$ cat src/rtl/ws_frame_scheduler.sv
// Frame scheduler for the ws2812 driver of the 16-pixel binary clock.
// Builds the pixel mask from BCD digits, snapshots mask/colour and paces frame strokes.
//
//  state      | meaning
//  -----------+-----------------------------------------------------
//  INIT       | ws_reset held high for INIT_CYCLES after reset
//  IDLE       | waiting for a change, pending change or refresh expiry
//  LOAD       | snapshot next mask and colour shadow
//  WRITE      | one-cycle ws_write stroke
//  WAIT_BUSY  | waiting for the driver to raise ws_busy
//  WAIT_DONE  | frame shifting out, waiting for ws_busy to fall
//  GAP        | post-frame latch gap of GAP_CYCLES
module ws_frame_scheduler #(
    parameter int unsigned NUM_LEDS    = 16,
    parameter int unsigned INIT_CYCLES = 600,
    parameter int unsigned GAP_CYCLES  = 720,
    parameter int unsigned REFRESH_CYC = 12000000,
    parameter int unsigned BUSY_TMO    = 16,
    parameter logic [23:0] COLOUR_RST  = 24'h101010
) (
    input  logic                hwclk_i,
    input  logic                reset_i,
    input  logic [23:0]         digits_i,
    input  logic                show_hours_i,
    input  logic [23:0]         colour_in_i,
    input  logic                colour_we_i,
    input  logic                ws_busy_i,
    output logic                ws_write_o,
    output logic                ws_reset_o,
    output logic [NUM_LEDS-1:0] led_mask_o,
    output logic [23:0]         rgb_colour_o,
    output logic                pending_o,
    output logic                ws_err_o
);

    localparam logic [2:0] S_INIT      = 3'd0;
    localparam logic [2:0] S_IDLE      = 3'd1;
    localparam logic [2:0] S_LOAD      = 3'd2;
    localparam logic [2:0] S_WRITE     = 3'd3;
    localparam logic [2:0] S_WAIT_BUSY = 3'd4;
    localparam logic [2:0] S_WAIT_DONE = 3'd5;
    localparam logic [2:0] S_GAP       = 3'd6;

    localparam int unsigned CNT_MAX_IG = (INIT_CYCLES > GAP_CYCLES) ? INIT_CYCLES : GAP_CYCLES;
    localparam int unsigned CNT_MAX    = (CNT_MAX_IG > BUSY_TMO) ? CNT_MAX_IG : BUSY_TMO;
    localparam int unsigned CNT_W      = $clog2(CNT_MAX + 1);
    localparam int unsigned REF_W      = $clog2(REFRESH_CYC);

    localparam logic [CNT_W-1:0] INIT_LAST = CNT_W'(INIT_CYCLES - 1);
    localparam logic [CNT_W-1:0] GAP_LAST  = CNT_W'(GAP_CYCLES - 1);
    // ws_err becomes visible exactly BUSY_TMO cycles after the write stroke
    localparam logic [CNT_W-1:0] BUSY_LAST = CNT_W'(BUSY_TMO - 2);
    localparam logic [REF_W-1:0] REF_LAST  = REF_W'(REFRESH_CYC - 1);

    logic [2:0]          state_q, state_d;
    logic [CNT_W-1:0]    cnt_q, cnt_d;
    logic [REF_W-1:0]    ref_q, ref_d;
    logic [NUM_LEDS-1:0] mask_q, mask_d;
    logic [23:0]         colour_q, colour_d;
    logic [23:0]         shadow_q, shadow_d;
    logic                pending_q, pending_d;
    logic                err_q, err_d;

    logic [NUM_LEDS-1:0] next_mask;
    logic                refresh_exp;
    logic                trigger;

    always_comb begin
        next_mask = show_hours_i ? digits_i[23:8] : digits_i[15:0];
    end

    always_comb begin
        refresh_exp = (state_q == S_IDLE) && (ref_q == REF_LAST);
        trigger     = (next_mask != mask_q) || (shadow_q != colour_q) || refresh_exp;
    end

    always_comb begin
        state_d   = state_q;
        cnt_d     = cnt_q;
        ref_d     = ref_q;
        mask_d    = mask_q;
        colour_d  = colour_q;
        shadow_d  = colour_we_i ? colour_in_i : shadow_q;
        pending_d = pending_q;
        err_d     = err_q;

        case (state_q)
            S_INIT: begin
                if (cnt_q == INIT_LAST) begin
                    state_d = S_LOAD;
                    cnt_d   = '0;
                end else begin
                    cnt_d = cnt_q + CNT_W'(1);
                end
            end
            S_IDLE: begin
                if (ref_q != REF_LAST) begin
                    ref_d = ref_q + REF_W'(1);
                end
                // a stray busy from the driver defers the frame rather than dropping it
                if ((trigger || pending_q) && !ws_busy_i) begin
                    state_d = S_LOAD;
                end
            end
            S_LOAD: begin
                mask_d   = next_mask;
                colour_d = shadow_q;
                ref_d    = '0;
                state_d  = S_WRITE;
            end
            S_WRITE: begin
                if (!ws_busy_i) begin
                    state_d = S_WAIT_BUSY;
                    cnt_d   = '0;
                end
            end
            S_WAIT_BUSY: begin
                if (ws_busy_i) begin
                    state_d = S_WAIT_DONE;
                    cnt_d   = '0;
                end else if (cnt_q == BUSY_LAST) begin
                    err_d   = 1'b1;
                    state_d = S_GAP;
                    cnt_d   = '0;
                end else begin
                    cnt_d = cnt_q + CNT_W'(1);
                end
            end
            S_WAIT_DONE: begin
                if (!ws_busy_i) begin
                    state_d = S_GAP;
                    cnt_d   = '0;
                end
            end
            S_GAP: begin
                if (cnt_q == GAP_LAST) begin
                    state_d = S_IDLE;
                    cnt_d   = '0;
                end else begin
                    cnt_d = cnt_q + CNT_W'(1);
                end
            end
            default: begin
                state_d = S_INIT;
                cnt_d   = '0;
            end
        endcase

        if (state_d == S_LOAD) begin
            pending_d = 1'b0;
        end else if (trigger && (state_q != S_IDLE) && (state_q != S_LOAD)) begin
            pending_d = 1'b1;
        end
    end

    always_ff @(posedge hwclk_i) begin
        if (reset_i) begin
            state_q   <= S_INIT;
            cnt_q     <= '0;
            ref_q     <= '0;
            mask_q    <= '0;
            colour_q  <= COLOUR_RST;
            shadow_q  <= COLOUR_RST;
            pending_q <= 1'b0;
            err_q     <= 1'b0;
        end else begin
            state_q   <= state_d;
            cnt_q     <= cnt_d;
            ref_q     <= ref_d;
            mask_q    <= mask_d;
            colour_q  <= colour_d;
            shadow_q  <= shadow_d;
            pending_q <= pending_d;
            err_q     <= err_d;
        end
    end

    assign ws_reset_o   = (state_q == S_INIT);
    assign ws_write_o   = (state_q == S_WRITE) && !ws_busy_i;
    assign led_mask_o   = mask_q;
    assign rgb_colour_o = colour_q;
    assign pending_o    = pending_q;
    assign ws_err_o     = err_q;

endmodule

$ cat config.mk
export PLATFORM = asap7
export DESIGN_NAME = ws_frame_scheduler
export DESIGN_NICKNAME = d
export VERILOG_FILES = /design/src/rtl/ws_frame_scheduler.sv
export SDC_FILE = /design/constraint.sdc
export NUM_CORES = 1
export LEC_CHECK = 0
export ABC_AREA = 1
export ABC_CLOCK_PERIOD_IN_PS = 325
export BUFFER_PORTS_ARGS = -buffer_cell BUFx2_ASAP7_75t_R
export CORE_MARGIN = 1.2
export CORE_UTILIZATION = 45
export CORNER = TC
export CTS_BUF_LIST = BUFx4_ASAP7_75t_R
export DETAILED_ROUTE_END_ITERATION = 16
export PLACE_DENSITY = 0.78
export SETUP_SLACK_MARGIN = 50.0
export SYNTH_ARGS = -nofsm -noshare
export SYNTH_HDL_FRONTEND = slang
export SYNTH_SLANG_ARGS = --single-unit
export TNS_END_PERCENT = 100
$ cat constraint.sdc
# times in ps, capacitances in fF
create_clock -name hwclk_i -period 325 [get_ports hwclk_i]
set_input_delay 16.25 -clock hwclk_i [delete_from_list [all_inputs] [get_ports hwclk_i]]
set_output_delay 16.25 -clock hwclk_i [all_outputs]
set_load 2 [all_outputs]
# ---- Word level (Yosys, flattened, before mapping)
# Cells that the tools add are included.
dict set report word_totals {
  output_inout_bits 44
  ff_bits 103
  elab_cells 64
  input_bits 53
}
dict set report classes {
  addsub 2
  eq_ne 18
  reduce_logical 17
  bitwise_logic 2
  mux 17
}
# op count
set ops {}
lappend ops {{$mux W10} 5}
lappend ops {{$pmux W10 S5} 1}
lappend ops {{$pmux W24 S2} 1}
lappend ops {{$add A24 B1 Y24 const B} 1}
lappend ops {{$eq A24 B24 Y1 const B} 1}
lappend ops {{$mux W24} 1}
lappend ops {{$ne A24 B24 Y1} 1}
lappend ops {{$ne A24 B24 Y1 const B} 1}
lappend ops {{$mux W3} 7}
lappend ops {{$pmux W3 S7} 1}
lappend ops {{$eq A10 B10 Y1 const B} 2}
lappend ops {{$mux W16} 1}
lappend ops {{$ne A16 B16 Y1} 1}
lappend ops {{$add A10 B1 Y10 const B} 1}
lappend ops {{$eq A10 B4 Y1 const B} 1}
lappend ops {{$eq A3 B2 Y1 const B} 3}
lappend ops {{$eq A3 B3 Y1 const B} 3}
lappend ops {{$reduce_or A2 Y1} 3}
lappend ops {{$logic_and A1 B1 Y1} 5}
lappend ops {{$reduce_and A2 Y1} 2}
lappend ops {{$eq A3 B1 Y1 const B} 1}
lappend ops {{$logic_not A3 Y1} 1}
lappend ops {{$logic_or A1 B1 Y1} 3}
lappend ops {{$ne A3 B1 Y1 const B} 1}
lappend ops {{7 further kinds} 8}

# ---- Longest topological paths before layout
# Gate-level depths: netlist (run 1).
dict set report logic_depth {
  word_depth 10
  depth_mapped 13
  ltp_nobuf 12
}

# ---- Worst setup path before layout (run 1)
# Ideal clock, no wire load.
dict set report synth_path {
  path_kind {register to register}
  startpoint {register state_q[0]}
  endpoint {register ref_q[22]}
  arrival_ps 300.6
  slack_ps 3.9
  n_path_buf 0
  setup_time_ps 20.6
  synth_period_minus_slack_ps 321.1
  path_stages_with_launch 11
  required_time_ps 304.4
  cell_sequence {DFFHQNx1 -> INVx2 -> AND3x2 -> AND3x1 -> NAND3x2 -> NAND2x2 -> NOR2x2 -> NAND2x2 -> NOR2x1 -> AND2x4 -> NOR2x2}
}
dict set report synth_between {
  elab_chain_len 3
  elab_cells_between_ends 6
  classes_between {3 x eq/ne; 1 x mux; 2 x reduce/logical}
}
# element line
set synth_lines {}
lappend synth_lines {{start, declared} 55} ;# logic [2:0] state_q, state_d;
lappend synth_lines {{start signal, assigned} 167} ;# state_q <= state_d;
lappend synth_lines {{$eq A3 B1 Y1 or $eq A3 B2 Y1 (tied branches)} 87} ;# case (state_q)
lappend synth_lines {{$ne A2 B1 Y1 (no line) or $reduce_bool A2 Y1 (tied branches)} --}
lappend synth_lines {{$reduce_and A2 Y1 (no line)} --}
lappend synth_lines {{end signal, assigned} 169} ;# ref_q <= ref_d;
lappend synth_lines {{end, declared} 57} ;# logic [REF_W-1:0] ref_q, ref_d;
# Several ways; a longest one is shown, not always the timed one.
# A chain may end at the register's enable or synchronous reset.

# ---- Worst setup path in the final report (run 1)
dict set report layout_path {
  startpoint {register state_q[2]}
  endpoint {register ref_q[22]}
}
# Same word-level chain as after synthesis.

==> results by group, run 1 <==
Clock tree
  – Clk slew on worst S/H paths: 36 ps
  – Clock sink total: 103
  – Root Buffer: BUFx4
  – Total CTS buffers: 9
  – H-Tree Depth: 3
  – CTS Buffer Depth: 2
  – TritonCTS clock tree: built
  – Worst skew pair latency: 71 ps

Job
  – Maxcap violations: 0

Route
  – DR vias: 6998
  – Vias per inst: 6.44
  – Avg WL per Cell: 1.71 um
  – Routed WL: 1860 um
  – Antenna viol nets, final: 0
  – Remaining DRCs: 0
  – DR iter-0 viols: 77
  – Initial DRT Pass Iterations: 4

Setup path
  – CP max stage delay: 77 ps
  – CP Class: register to register
  – Crit-path cells: AND3x4 > AND3x4 > NAND3x2 > NAND2x2 > NOR2x2 > NAND2x2 > NOR2x1 > AND2x4 > NOR2x2
  – Register-to-Register Setup Slack: 27 ps
  – CP Capture Type: register
  – Worst Path Required: 382 ps
  – CP max stage cell: DFFHQNx2
  – FF-to-FF Start: state_q[2]
  – Worst R2R Path Depth: 9
  – CP Data Arrival Time: 355 ps
  – CP max FO: 6
  – Crit Reg-Reg Endpoint: ref_q[22]
  – Top delay family on crit path: simple AND/OR/NAND/NOR gates
  – CP Buf/Inv Count: 0
  – CP Launch Type: register

Pwr
  – Sw frac: 0.295
  – Pleak: 0.111 uW
  – Clk network pwr share: 0.297
  – Combinational Power Share: 0.163
  – Psw: 211 uW
  – Peak supply drop: 2240 uV
  – Reg power frac: 0.540
  – Internal Power: 504 uW
  – Power Density: 6240 nW/um^2

Die
  – Die W: 16.5 um
  – I/O pins: 97
  – Site Rows: 51
  – Core area: 193 um^2
  – Die height: 16.5 um
  – Die area: 273 um^2
  – Starting Density: 0.464

Synth
  – Distinct cell type count after synthesis: 35
  – Mean Syn Cell Area: 0.120 um^2
  – Top FF cell, synth: DFFHQNx1
  – Register area share after synthesis: 0.335
  – Flops & latches, synth: 103
  – Syn nets: 801
  – Yosys warns: 1
  – Post-synthesis instance area: 89.8 um^2
  – Post-Syn Instances: 748
  – Async set-or-reset flop fraction in the synthesized netlist: 0

Timing
  – Final setup vio count: 0
  – Fin. max-slew vios: 0
  – Slew Limit Headroom: 0.695
  – Minimum clock period: 298 ps
  – Fin crit share: 0.917
  – Clk_skew: 6.73 ps
  – RSZ-0062 raised after global routing: yes
  – F_max: 3360 MHz
  – Sum Neg Setup Slack: 0 ps
  – Final Hold Viols: 0
  – Worst-margin pin slew: 97.6 ps

Hold path
  – Hold path endpoint: shadow_q[20]
  – Worst hold start: colour_we_i
  – HP Class: input pin to register
  – Worst Hold Depth: 4

Finish
  – Diode count: 0
  – Non-filler cells in the finished layout: 1087
  – Synthesis-to-layout area growth: 27.7%
  – Share of layout cells above drive strength 1: 0.440
  – Final Cell Area: 115 um^2
  – Nets@finish: 1033

Global route
  – Largest net degree at the start of global routing: 43
  – Vias in the first global route: 6693
  – GRT M3 Usage: 0.175
  – M2 usage: 0.188
  – Global-route wire length before repair: 3030 um
  – Top Usage Layer GRT: M2
  – GRT overflow: 0
  – GRT Util Overall: 0.0840
  – GR Util M4: 0.0180

Placed design
  – I/O Buffers: 96
  – DPL Wire Length: 1280 um
  – Placed cell area: 100 um^2
  – Placed Cells: 943
  – Global placer's final weighted congestion: 0.545

Status
  – Status: completed
==> routing by layer <==
metal	vias up	wire, um	part of all wire
M7	-	0	0
M3	353	927	0.50
M6	0	2	0.0011
M4	72	161	0.087
M2	3699	707	0.38
M1	2871	-	-
M5	3	58	0.031
==> worst max-delay path by stage <==
stage          startpoint   endpoint  slack (ps)  cells past startpoint
2_1_floorplan    ref_q[1]  ref_q[22]           6                     11
6_report       state_q[2]  ref_q[22]          27                      9
4_1_cts        state_q[2]   ref_q[5]          27                      8
3_5_place_dp   state_q[1]   cnt_q[9]           5                     11
3_3_place_gp   state_q[1]   cnt_q[9]          11                     11
5_1_grt         ref_q[17]  ref_q[22]          20                     10
==> cells in the mapped netlist (6+ instances only) <==
master    number  share of area
AND4x1         6         0.0068
XNOR2x2       20          0.036
XOR2x2        10          0.018
AND3x1        23          0.022
AND2x2        33          0.032
DFFHQNx1     103           0.33
OAI21x1       48          0.062
AO21x1        29          0.028
OA21x2        29          0.033
OA211x2       30          0.039
NOR2x1        99          0.096
INVx1        105          0.051
AOI21x1       38          0.049
OR3x1         21          0.020
NAND2x1       80          0.078
BUFx2         23          0.019
==> sequential cells by signal, summed over array words and instances (netlist names) <==
| signal | cells |
|---|---|
| led_mask_o | 16 |
| ref_q | 24 |
| cnt_q | 10 |
| ws_err_o | 1 |
| pending_o | 1 |
| shadow_q | 24 |
| state_q | 3 |
| rgb_colour_o | 24 |
==> stage by stage <==
step	utilization	hold WS [ps]	setup WS (ps)	power, uW
global route	0.593	2.21	19.9	735
detailed placement	0.520	43.6	5.27	502
global placement	0.520	43.6	11.2	501
floorplan	-	24.1	5.83	481
CTS	0.585	3.19	27.1	715
finish	0.593	3.66	27.0	715
==> layout by cell type (no fill, tap or decap), types with 5 or more instances in the layout <==
master	count
AND2x2	30
AND2x4	5
AND3x1	21
AND4x1	6
AO21x1	27
AOI21x1	38
BUFx2	161
BUFx3	79
BUFx4	9
BUFx6f	8
DFFHQNx1	102
INVx1	101
INVx2	8
NAND2x1	74
NAND2x2	9
NOR2x1	95
NOR2x2	8
OA211x2	30
OA21x2	29
OAI21x1	48
OR3x1	21
XNOR2x2	20
XOR2x2	10
==> cell families (layout without fill, tap and decap cells) <==
logic type,after synthesis,count (layout),share of synthesized area
simple gates,295,295,0.308
xor+xnor,30,30,0.0536
flops,103,103,0.335
compound gates,180,180,0.223
buf+inv,140,377,0.0807
==> layout make-up <==
cell class / count / area, um^2
fillers: 954 / 78.7
multi-input cells: 505 / 54.1
flip-flops and latches: 103 / 30.0
repair buffers: 250 / 20.0
inverters: 111 / 5.10
well taps: 102 / 2.97
clock inverters: 7 / 1.36
clock buffers: 9 / 0.919
==> power groups by stage <==
stage / sequential (uW) / clock, uW / combinational [uW]
finish: 386 / 212 / 116
global route: 387 / 226 / 122
CTS: 386 / 213 / 115
detailed placement: 403 / 0 / 98.3
global placement: 403 / 0 / 98.0
floorplan: 402 / 0 / 78.3
==> worst min-delay path: stages <==
cell     delay, ps
BUFx2           14
BUFx2           33
OAI21x1         12
BUFx2           17
==> repair_timing <==
action,4_1_cts,5_1_grt
endpoints found under the hold margin,33,0
endpoints found under the setup margin,54,42
resized for setup,22,9
setup buffers,50,13
hold buffers,65,0
pin swaps,27,27
Power figures use the tool's default switching activity.
==> inputs of run 2 (changes only) <==
- SETUP_SLACK_MARGIN: 50.0 -> 2.0
==> run 2 against run 1 <==
Net effect:
- die area is the same
- setup slack worse by 16 ps
- largest power group unchanged
- utilization is 3.3 points lower
- highest routed layer is now M5
- via count fell by 3.7%
- sequential power barely moved
- combinational power about the same
- maximum frequency down 5.1%
- largest cell class unchanged
- sequential share of layout area is 1.5 points higher
- first-iteration DRC count is 30% higher
==> results by group, run 2 (synthesis gave the netlist of run 1 again) <==
Timing
  – Clk_skew: 5.51 ps (-1.22 ps)
  – Worst-margin pin slew: 155 ps (+57.5 ps)
  – F_max: 3180 MHz (-5.1%)
  – RSZ-0062 raised after global routing: no
  – Final Hold Viols: 0 (unchanged)
  – Fin. max-slew vios: 0 (unchanged)
  – Sum Neg Setup Slack: 0 ps (unchanged)
  – Final setup vio count: 0 (unchanged)
  – Minimum clock period: 314 ps (+16.1 ps)
  – Slew Limit Headroom: 0.515 (-0.180)
  – Worst hold slack: 1.85 ps (-1.81 ps)
  – Fin crit share: 0.966 (+0.0496)

Clock tree
  – CTS Buffer Depth: 2 (unchanged)
  – Clock sink total: 103 (unchanged)
  – TritonCTS clock tree: built
  – Total CTS buffers: 9 (unchanged)
  – H-Tree Depth: 3 (unchanged)
  – Root Buffer: BUFx4
  – Clk slew on worst S/H paths: 32 ps (-4 ps)
  – Worst skew pair latency: 69 ps (-2 ps)

Setup path
  – CP max stage cell: DFFHQNx1
  – Crit-path cells: AND3x2 > AND3x1 > NAND3x2 > NAND2x2 > NOR2x2 > NAND2x2 > NOR2x1 > AND2x4 > NOR2x2
  – CP Data Arrival Time: 371 ps (+17 ps)
  – CP Buf/Inv Count: 0 (unchanged)
  – CP Capture Type: register
  – Worst Path Required: 382 ps (about the same)
  – CP Depth: 9 (unchanged)
  – CP max stage delay: 77 ps (about the same)
  – Top delay family on crit path: simple AND/OR/NAND/NOR gates
  – Worst R2R Path Depth: 9 (unchanged)
  – CP max FO: 6 (unchanged)
  – CP Class: register to register
  – CP Launch Type: register

Die
  – Starting Density: 0.464 (unchanged)
  – Site Rows: 51 (unchanged)
  – I/O pins: 97 (unchanged)
  – Die W: 16.5 um (unchanged)
  – Die height: 16.5 um (unchanged)
  – Die area: 273 um^2 (unchanged)
  – Core area: 193 um^2 (unchanged)

Route
  – DR vias: 6738 (-3.7%)
  – Initial DRT Pass Iterations: 4 (unchanged)
  – Vias per inst: 6.49 (+0.73%)
  – Avg WL per Cell: 1.68 um (-1.9%)
  – DR iter-0 viols: 100 (+30%)
  – Antenna viol nets, final: 0 (unchanged)
  – Remaining DRCs: 0 (unchanged)
  – Routed WL: 1740 um (-6.2%)

Global route
  – Largest net degree at the start of global routing: 43 (unchanged)
  – Vias in the first global route: 6381 (-4.7%)
  – GRT Util Overall: 0.0797 (-0.00423)
  – GRT M3 Usage: 0.162 (-0.0135)
  – M2 usage: 0.181 (-0.00678)
  – GRT overflow: 0 (unchanged)
  – Global-route wire length before repair: 2850 um (-5.9%)
  – Top Usage Layer GRT: M2
  – GR Util M4: 0.0188 (+0.000876)

Hold path
  – Worst Hold Depth: 6 (+2)
  – HP Class: input pin to register

Pwr
  – Pleak: 0.0996 uW (-10%)
  – Sw frac: 0.291 (-0.00405)
  – Peak supply drop: 2460 uV (+10%)
  – Total power: 705 uW (-1.3%)
  – Psw: 205 uW (-2.7%)
  – Reg power frac: 0.548 (+0.008)
  – Clk network pwr share: 0.292 (-0.005)
  – Power Density: 6520 nW/um^2 (+4.5%)
  – Internal Power: 500 uW (-0.76%)
  – Combinational Power Share: 0.160 (-0.003)

Placed design
  – Global placer's final weighted congestion: 0.572 (+5.0%)
  – I/O Buffers: 96 (unchanged)
  – DPL Wire Length: 1280 um (about the same)
  – Placed Cells: 954 (+1.2%)

Job
  – Maxcap violations: 0 (unchanged)

Finish
  – Most frequent cells in the layout: BUFx2, INVx1, DFFHQNx1, NOR2x1, NAND2x1
  – Diode count: 0 (unchanged)
  – Non-filler cells in the finished layout: 1039 (-4.4%)
  – Share of layout cells above drive strength 1: 0.390 (-0.0501)
  – Util after Layout: 0.560 (-0.0331)
  – Commonest non-fill, non-tap cell in the layout: BUFx2
  – Synthesis-to-layout area growth: 20.5%
  – Nets@finish: 985 (-4.6%)

Status
  – Status: completed
-- run 2: cell types whose count changed in the layout (fill, tap and decap cells not counted), sizes merged --
| cell | previous run | this run |
|---|---|---|
| CKINVDC | 3 | 1 |
| INV | 115 | 117 |
| BUF | 259 | 211 |
-- run 2: tightest hold or removal path, cell delays in order --
cell,delay (ps)
BUFx2,17
INVx1,8
NOR2x1,11
NOR2x1,10
AO21x1,18
AOI21x1,8
-- run 2: worst paths after layout --
kind                     from            end  slack, ps
hold / removal    digits_i[6]  led_mask_o[6]          2
setup reg to reg   state_q[2]      ref_q[22]         11
setup / recovery   state_q[2]      ref_q[22]         11
hold reg to reg     ref_q[12]      ref_q[12]         57
-- run 2: timing repair --
action / CTS / global route
hold endpoints to repair: 28 / 0
setup buffers: 0 / 5
setup endpoints to repair: 0 / 10
resized for setup: 0 / 3
hold buffers: 64 / 0
-- run 2: through the flow --
stage / worst slack (ps) / cell area (um^2)
CTS: 5.83 / 108
global route: 2.07 / 108
floorplan: 3.89 / 89.8
global placement: 9.28 / 101
finish: 10.9 / 108
detailed placement: 6.45 / 101
-- run 2: cell type report --
class	instances	area, um^2
inverters	111	5.00
fillers	982	85.1
well taps	102	2.97
flip-flops and latches	103	30.0
clock inverters	7	0.904
multi-input cells	505	52.5
repair buffers	202	15.8
clock buffers	9	0.919
-- run 2: metal layers --
metal | vias up | routed length (um)
M7 | - | 0
M1 | 2778 | -
M3 | 320 | 838
M2 | 3576 | 684
M6 | 0 | 0
M4 | 64 | 152
M5 | 0 | 66
-- run 2: power by group through the flow --
stage                     Sequential [uW]  Combinational (uW)  Clock [uW]
after detailed placement              403                99.2           0
final                                 387                 113         206
after global placement                403                98.9           0
after CTS                             387                 113         208
after floorplan                       402                77.9           0
after global routing                  387                 119         219
==> inputs of run 3 (changes only) <==
- ABC_CLOCK_PERIOD_IN_PS: 325 -> 300
- PLACE_DENSITY: 0.78 -> 0.76
- SETUP_SLACK_MARGIN: 2.0 -> not set
- clock period: 325 -> 300 ps (I/O delays scaled with it)
==> run 3 against run 2 <==
Net effect:
- clock power grew 13%
- sequential share of layout area shrank 1.3 points
- sequential power grew 8.3%
- global-route usage grew 0.26 points
- hold slack gained 2.1 ps
- critical endpoint unchanged
- largest power group unchanged
==> results by group, run 3 (synthesis gave the netlist of run 1 again) <==
Status
  – Status: completed

Die
  – Die area: 273 um^2 (unchanged)
  – Starting Density: 0.464 (unchanged)
  – I/O pins: 97 (unchanged)
  – Die W: 16.5 um (unchanged)
  – Site Rows: 51 (unchanged)
  – Die height: 16.5 um (unchanged)
  – Core area: 193 um^2 (unchanged)

Placed design
  – Global placer's final weighted congestion: 0.565 (-1.2%)
  – Pre-CTS WS: -10.4 ps (-16.8 ps)
  – I/O Buffers: 96 (unchanged)
  – Placed cell area: 104 um^2 (+2.7%)
  – DPL Wire Length: 1330 um (+3.9%)

Timing
  – Setup ws final: 5.78 ps (-5.10 ps)
  – Minimum clock period: 294 ps (-19.9 ps)
  – Fin. max-slew vios: 0 (unchanged)
  – Slew Limit Headroom: 0.717 (+0.202)
  – RSZ-0062 raised after global routing: yes
  – Worst-margin pin slew: 90.4 ps (-64.6 ps)
  – Final setup vio count: 0 (unchanged)
  – Clk_skew: 6.38 ps (+0.873 ps)
  – Worst hold slack: 3.94 ps (+2.09 ps)
  – F_max: 3400 MHz (+6.8%)
  – Final Hold Viols: 0 (unchanged)
  – Fin crit share: 0.981 (+0.0142)

Finish
  – Multi-input gate area: 53.0 um^2 (+0.78%)
  – Commonest non-fill, non-tap cell in the layout: BUFx2
  – Nets@finish: 1035 (+5.1%)
  – Share of layout cells above drive strength 1: 0.427 (+0.0370)
  – Synthesis-to-layout area growth: 26.3%
  – Diode count: 0 (unchanged)
  – Most frequent cells in the layout: BUFx2, INVx1, DFFHQNx1, NOR2x1, NAND2x1
  – Final Cell Area: 113 um^2 (+4.8%)
  – Fillers: 989 (+0.71%)
  – Util after Layout: 0.586 (+0.0267)
  – Seq. cell area: 30.0 um^2 (unchanged)

Route
  – M2 WL: 727 um (+6.3%)
  – M4 routed WL: 137 um (-9.9%)
  – Antenna viol nets, final: 0 (unchanged)
  – DR top layer: M5
  – Remaining DRCs: 0 (unchanged)
  – Initial DRT Pass Iterations: 4 (unchanged)
  – DR iter-0 viols: 109 (+9.0%)
  – DR vias: 6878 (+2.1%)
  – Routed WL: 1810 um (+4.1%)
  – Avg WL per Cell: 1.66 um (-0.65%)
  – Vias per inst: 6.32 (-2.6%)
  – M3 wire length: 883 um (+5.4%)

Setup path
  – CP Data Arrival Time: 352 ps (-19 ps)
  – Register-to-Register Setup Slack: 6 ps (-5 ps)
  – Worst R2R Path Depth: 10 (+1)
  – CP Launch Type: register
  – Crit Reg-Reg Endpoint: ref_q[22]
  – FF-to-FF Start: ref_q[9]
  – CP Class: register to register
  – Worst Path Required: 358 ps (-24 ps)
  – CP endpoint: ref_q[22]
  – Critical path origin: ref_q[9]
  – CP max FO: 5 (-1)
  – CP Capture Type: register

Pwr
  – Pleak: 0.109 uW (+9.7%)
  – Peak supply drop: 2400 uV (-2.5%)
  – Power Density: 6850 nW/um^2 (+5.1%)

Clock tree
  – CTS Buffer Depth: 2 (unchanged)
  – Total CTS buffers: 9 (unchanged)
  – TritonCTS clock tree: built
  – Clk slew on worst S/H paths: 35 ps (+3 ps)
  – Worst skew pair latency: 70 ps (+2 ps)
  – Clock sink total: 103 (unchanged)
  – Root Buffer: BUFx4
  – H-Tree Depth: 3 (unchanged)

Global route
  – GRT Util Overall: 0.0823 (+0.00261)
  – GRT overflow: 0 (unchanged)
  – Vias in the first global route: 6601 (+3.4%)
  – Largest net degree at the start of global routing: 43 (unchanged)
  – Global-route wire length before repair: 2940 um (+3.3%)

Job
  – Maxcap violations: 0 (unchanged)

Hold path
  – Worst hold start: digits_i[14]
  – HP Class: input pin to register
[run 3: routing by layer]
metal | vias up | track usage
M6 | 0 | 0
M2 | 3646 | 0.189
M5 | 0 | 0.0229
M7 | - | 0
M1 | 2877 | -
M3 | 287 | 0.166
M4 | 68 | 0.0212
[run 3: worst min-delay path by stage]
| stage | endpoint | slack (ps) | depth (start not counted) |
|---|---|---|---|
| after floorplan | shadow_q[12] | 23 | 2 |
| after global placement | shadow_q[4] | 42 | 3 |
| after detailed placement | shadow_q[4] | 42 | 3 |
| after CTS | led_mask_o[2] | 0.9 | 6 |
| after global routing | shadow_q[6] | 0.5 | 4 |
| final | led_mask_o[6] | 4 | 5 |
[run 3: area by class of cell]
cell class                      count  share of cell area
Inverter                          111              0.0443
Timing Repair Buffer              252               0.177
Multi-Input combinational cell    505               0.467
Clock buffer                        9             0.00810
Clock inverter                      7              0.0122
Tap cell                          102              0.0262
Sequential cell                   103               0.265
[run 3: critical path, cell delays in order (launching register included)]
cell and delay, ps:
DFFHQNx1 59, INVx1 17, AND4x1 34, AND3x2 34, NAND3x2 14, NAND2x2 29
NOR2x2 28, NAND2x2 18, NOR2x1 18, AND2x4 23, NOR2x2 9
[run 3: what timing repair did]
action                     in CTS  in global routing
hold buffers                   67                  3
hold endpoints to repair       29                  3
setup buffers                   2                 17
setup endpoints to repair       5                 23
pin swaps                       2                 16
gates resized for setup         1                  8
[run 3: report_power, final]
group          internal, uW  total [uW]  switching [uW]
sequential              411         419            7.88
clock                  71.5         232             160
combinational          65.0         126            61.2
[run 3: stage by stage]
stage          power, uW  std cells  setup TNS (ps)
3_5_place_dp         545        984           -24.7
3_3_place_gp         545        984           -2.95
5_1_grt              798       1089           -12.5
2_1_floorplan        520        748           -43.3
4_1_cts              777       1069               0
6_report             776       1089               0
